## src/rtl/de1_input_pkg.sv

```systemverilog
// rtl/de1_input_pkg.sv - shared debounce state encoding and timing constants
package de1_input_pkg;

    typedef enum logic [1:0] {
        RELEASED    = 2'd0,
        PRESS_CHK   = 2'd1,
        PRESSED     = 2'd2,
        RELEASE_CHK = 2'd3
    } key_state_t;

    // 20 ms of agreement at 50 MHz
    localparam int DEB_20MS_50MHZ = 1000000;

endpackage

```

## src/rtl/key_debounce_pulse_if.sv

```systemverilog
// rtl/key_debounce_pulse_if.sv - raw key inputs and conditioned key outputs
interface key_debounce_pulse_if #(
    parameter int NUM_KEYS = 2
);
    logic [NUM_KEYS-1:0] key_n;
    logic [NUM_KEYS-1:0] key_level;
    logic [NUM_KEYS-1:0] key_press;
    logic [NUM_KEYS-1:0] key_release;

    modport master (
        output key_n,
        input  key_level,
        input  key_press,
        input  key_release
    );

    modport slave (
        input  key_n,
        output key_level,
        output key_press,
        output key_release
    );
endinterface

```

## src/rtl/key_debounce_ch.sv

```systemverilog
// rtl/key_debounce_ch.sv - one key channel: two-FF sync, agreement counter, FSM, registered strobes
module key_debounce_ch
    import de1_input_pkg::*;
#(
    parameter int STABLE_CYCLES = DEB_20MS_50MHZ,
    parameter int CNT_W         = 20
) (
    input  logic clk,
    input  logic Reset,
    input  logic key_n,
    output logic key_level,
    output logic key_press,
    output logic key_release
);

    localparam logic [CNT_W-1:0] CNT_LAST = CNT_W'(STABLE_CYCLES - 2);
    localparam logic [CNT_W-1:0] CNT_ONE  = CNT_W'(1);

    logic             sync1;
    logic             sync2;
    logic             p;
    key_state_t       state;
    key_state_t       state_nxt;
    logic [CNT_W-1:0] cnt;
    logic [CNT_W-1:0] cnt_nxt;
    logic             level_nxt;
    logic             press_nxt;
    logic             release_nxt;

    assign p = ~sync2;

    always_ff @(posedge clk) begin
        if (!Reset) begin
            sync1       <= 1'b1;
            sync2       <= 1'b1;
            state       <= RELEASED;
            cnt         <= '0;
            key_level   <= 1'b0;
            key_press   <= 1'b0;
            key_release <= 1'b0;
        end else begin
            sync1       <= key_n;
            sync2       <= sync1;
            state       <= state_nxt;
            cnt         <= cnt_nxt;
            key_level   <= level_nxt;
            key_press   <= press_nxt;
            key_release <= release_nxt;
        end
    end

    // Strobes are decoded from the accepting transition, so each accepted edge yields one pulse
    always_comb begin
        state_nxt   = state;
        cnt_nxt     = cnt;
        level_nxt   = key_level;
        press_nxt   = 1'b0;
        release_nxt = 1'b0;
        case (state)
            RELEASED: begin
                if (p) begin
                    state_nxt = PRESS_CHK;
                    cnt_nxt   = '0;
                end
            end
            PRESS_CHK: begin
                if (!p) begin
                    state_nxt = RELEASED;
                    cnt_nxt   = '0;
                end else if (cnt == CNT_LAST) begin
                    state_nxt = PRESSED;
                    cnt_nxt   = '0;
                    level_nxt = 1'b1;
                    press_nxt = 1'b1;
                end else begin
                    cnt_nxt = cnt + CNT_ONE;
                end
            end
            PRESSED: begin
                if (!p) begin
                    state_nxt = RELEASE_CHK;
                    cnt_nxt   = '0;
                end
            end
            RELEASE_CHK: begin
                if (p) begin
                    state_nxt = PRESSED;
                    cnt_nxt   = '0;
                end else if (cnt == CNT_LAST) begin
                    state_nxt   = RELEASED;
                    cnt_nxt     = '0;
                    level_nxt   = 1'b0;
                    release_nxt = 1'b1;
                end else begin
                    cnt_nxt = cnt + CNT_ONE;
                end
            end
            default: begin
                state_nxt = RELEASED;
                cnt_nxt   = '0;
            end
        endcase
    end

endmodule

```

## src/rtl/key_debounce_pulse.sv

```systemverilog
// rtl/key_debounce_pulse.sv - debounced level plus press/release strobes for NUM_KEYS active-low keys
module key_debounce_pulse
    import de1_input_pkg::*;
#(
    parameter int NUM_KEYS      = 2,
    parameter int STABLE_CYCLES = DEB_20MS_50MHZ,
    parameter int CNT_W         = 20
) (
    input  logic                 clk,
    input  logic                 Reset,
    key_debounce_pulse_if.slave  keys
);

    for (genvar i = 0; i < NUM_KEYS; i++) begin : g_ch
        key_debounce_ch #(
            .STABLE_CYCLES(STABLE_CYCLES),
            .CNT_W        (CNT_W)
        ) u_ch (
            .clk        (clk),
            .Reset      (Reset),
            .key_n      (keys.key_n[i]),
            .key_level  (keys.key_level[i]),
            .key_press  (keys.key_press[i]),
            .key_release(keys.key_release[i])
        );
    end

endmodule

```

## src/flat_wrapper.sv

```systemverilog
// flat-port wrapper written by rule: the top's interface ports become plain ports
module key_debounce_pulse_flat import de1_input_pkg::*;
#(
    parameter int NUM_KEYS      = 2,
    parameter int STABLE_CYCLES = DEB_20MS_50MHZ,
    parameter int CNT_W         = 20
)
  (clk, Reset, keys_key_n, keys_key_level, keys_key_press, keys_key_release);
  key_debounce_pulse_if #(.NUM_KEYS(NUM_KEYS)) keys_i ();
  input  logic clk;
  input  logic Reset;
  input wire logic [$bits(keys_i.key_n)-1:0] keys_key_n;
  output wire logic [$bits(keys_i.key_level)-1:0] keys_key_level;
  output wire logic [$bits(keys_i.key_press)-1:0] keys_key_press;
  output wire logic [$bits(keys_i.key_release)-1:0] keys_key_release;
  assign keys_i.key_n = keys_key_n;
  assign keys_key_level = keys_i.key_level;
  assign keys_key_press = keys_i.key_press;
  assign keys_key_release = keys_i.key_release;
  key_debounce_pulse #(.NUM_KEYS(NUM_KEYS), .STABLE_CYCLES(STABLE_CYCLES), .CNT_W(CNT_W)) u_core (.clk(clk), .Reset(Reset), .keys(keys_i));
endmodule
```

## config.mk

```make
export PLATFORM = asap7
export DESIGN_NAME = key_debounce_pulse_flat
export DESIGN_NICKNAME = d
export VERILOG_FILES = /design/src/rtl/de1_input_pkg.sv /design/src/rtl/key_debounce_pulse_if.sv /design/src/rtl/key_debounce_ch.sv /design/src/rtl/key_debounce_pulse.sv /design/src/flat_wrapper.sv
export SDC_FILE = /design/constraint.sdc
export NUM_CORES = 1
export LEC_CHECK = 0
export BUFFER_PORTS_ARGS = -buffer_cell BUFx4_ASAP7_75t_R
export CAP_MARGIN = 10
export CELL_PAD_IN_SITES_DETAIL_PLACEMENT = 0
export CELL_PAD_IN_SITES_GLOBAL_PLACEMENT = 1
export CORE_MARGIN = 1
export CORE_UTILIZATION = 45
export CORNER = TC
export CTS_CLUSTER_DIAMETER = 50
export DETAILED_ROUTE_END_ITERATION = 10
export PLACE_DENSITY = 0.82
export SLEW_MARGIN = 0
export SYNTH_ARGS = -nofsm -noshare
export SYNTH_HDL_FRONTEND = slang
export SYNTH_SLANG_ARGS = --single-unit
```

## constraint.sdc

```tcl
# times in ps, capacitances in fF
create_clock -name clk -period 390 [get_ports clk]
set_clock_uncertainty 5 [all_clocks]
set_input_delay 39 -clock clk [delete_from_list [all_inputs] [get_ports clk]]
set_output_delay 39 -clock clk [all_outputs]
set_load 5 [all_outputs]
```

==> out/results.tsv <==
metric	value	unit
synth-seq-area-share	39.0	%
die-area	131	sq um
synth_cell_types	25	
cp.required	437	ps
grt.total_usage	6.23	%
synth.top_cells.by_area	DFFHQNx1, AO21x1, INVx1	
wl_per_cell	1.61	um
syn_area	40.3	sq um
synth.top_cell.area_share	39.0	%
num_antenna_cells	0	
ir_worst_vdd	1.78	mV
run_status	complete, no violations	
cts_made_buffers	5	
cts_hold_buffers	7	
final_hold_viol_count	0	
finalSetupViolations	0	
max_cap_violations	0	
io_pins	10	
crit_type	reg2reg	
htreeDepth	2	
setup_ws	22.3	ps
grt_max_degree	32	
die_x	11.5	um
initial_core_util	46.8	%
power_frac_comb	5.3	%
drive_above_1_share	24.0	%
drtAntennaViolNets	0	
synth_top_cell_by_area	DFFHQNx1	
intPower	0.189	mW
pre_cts_ws	27.4	ps
power.density	5880	nW/um^2
period_needed	368	ps
synth_fp_nets	338	
drc	0	
drv_slew	0	
cts.clk_slew.worst_paths	58	ps
drt_iter0_markers	62	
die_h	11.5	um
grt_pass1_vias	2545	
cts_tree	done	
ys_ff_latch	54	
final_common_cell	DFFHQNx1	
cts_sinks	54	
yosys_warnings	1	
cts_buffer_depth	2	
tightest_slew	128	ps
final_cell_mix	DFFHQNx1, INVx1, AO21x1	
p_sw	0.0683	mW
row_count	34	
vias_per_cell	6.89	
gp_congestion	0.576	
swShare	26.6	%
finalSetupTns	0	ps
grt_remaining_overflow	0	
p_seq_share	63.8	%
dp_hpwl	475	um
drt_first_pass_iters	3	
period_share	94.3	%
coreArea	86.3	sq um
hold_ws	14.9	ps
num_vias	2851	
clock_latency	63	ps
area_growth	8.32	%
critPathArrivalTime	415	ps
min_path_type	in2reg	
nNetsFinal	349	
wirelength	668	um
grt_setup_unrepaired	no	
power.leakage	40.7	nW
cts_setup_buffers	0	
clock_tree.root_cell	BUFx2	
cts_resized	0	
syn_area_per_cell	0.121	sq um
crit_path_max_fanout	6	
critPathCaptureType	register	
fmax	2.72	GHz
clockPowerShare	31.0	%
grt_pass1_wl	1130	um
slew_headroom	60.1	%
syn_inst	334	
start_kind	register	
numPortBuffers	9	
## worst max-delay path, stage by stage, from the launching register on
cell and delay [ps]:
DFFHQNx1 76, OR5x1 62, OR5x1 62, OR4x1 45
OR5x1 54, XOR2x2 36, AND2x2 19
## synthesized netlist by cell type
master	number
AND2x2	14
AND3x1	25
AND4x1	10
AND5x1	3
AO21x1	41
AO221x1	1
AO32x1	6
BUFx2	19
BUFx3	1
DFFHQNx1	54
INVx1	51
NAND2x1	11
NOR2x1	9
NOR3x1	2
OA211x2	8
OA21x2	9
OA31x2	1
OAI21x1	5
OR2x2	10
OR3x1	16
OR4x1	15
OR5x1	13
XNOR2x1	1
XNOR2x2	4
XOR2x2	5
## per-stage QoR
| stage | util, % | power [mW] | cell area, sq um | cells |
|---|---|---|---|---|
| 2_1_floorplan | - | 0.182 | 40.3 | 334 |
| 3_3_place_gp | 49.2 | 0.184 | 42.5 | 399 |
| 3_5_place_dp | 49.2 | 0.184 | 42.5 | 399 |
| 4_1_cts | 50.6 | 0.258 | 43.7 | 414 |
| 5_1_grt | 50.6 | 0.264 | 43.7 | 414 |
| 6_report | 50.6 | 0.257 | 43.7 | 414 |
## metal layers
metal | routed length, um | up-vias | GRT usage (%) | share of wire (%)
M7 | 0 | - | 0 | 0
M6 | 0 | 0 | 0 | 0
M5 | 10 | 0 | 1.40 | 1.5
M4 | 52 | 13 | 1.65 | 7.8
M3 | 327 | 125 | 12.3 | 49
M2 | 278 | 1528 | 14.9 | 42
M1 | - | 1185 | - | -
## area by class of cell
cell class                 instances  area [sq um]
clock buffer                       5         0.365
clock inverter                     3         0.350
fill                             427          42.6
inverter                          51          2.23
multi-input combinational        209          20.9
sequential                        54          15.7
tap                               68          1.98
timing repair buffer              24          2.13
## power by group through the flow
stage	clock (mW)	combinational (mW)	sequential, mW
after floorplan	0	0.0115	0.171
after global placement	0	0.0124	0.171
after detailed placement	0	0.0123	0.171
after CTS	0.0810	0.0135	0.164
after global routing	0.0853	0.0142	0.164
final	0.0796	0.0136	0.164
## cells by family after synthesis
group                  synth area share (%)
AO/OA/AOI/OAI                          17.6
AND/OR/NAND/NOR                        30.2
flip-flops                             39.0
XOR/XNOR                               4.01
buffers and inverters                  9.18
## state kept, by name, summed over array words and instances, names as in the netlist
| name | count |
|---|---|
| u_core.g_ch.u_ch.key_press | 2 |
| u_core.g_ch.u_ch.state | 4 |
| u_core.g_ch.u_ch.sync1 | 2 |
| u_core.g_ch.u_ch.cnt | 40 |
| u_core.g_ch.u_ch.key_level | 2 |
| u_core.g_ch.u_ch.key_release | 2 |
| u_core.g_ch.u_ch.sync2 | 2 |
## final timing paths
path | start | to | slack, ps | cells past startpoint
worst max-delay path | u_core.g_ch[1].u_ch.cnt[1] | u_core.g_ch[1].u_ch.cnt[19] | 22 | 6
worst min-delay path | Reset | u_core.g_ch[1].u_ch.sync2 | 15 | 3
worst max register to register | u_core.g_ch[1].u_ch.cnt[1] | u_core.g_ch[1].u_ch.cnt[19] | 22 | 6
worst min register to register | u_core.g_ch[0].u_ch.sync1 | u_core.g_ch[0].u_ch.sync2 | 40 | 1
(Power assumes the default switching activity.)
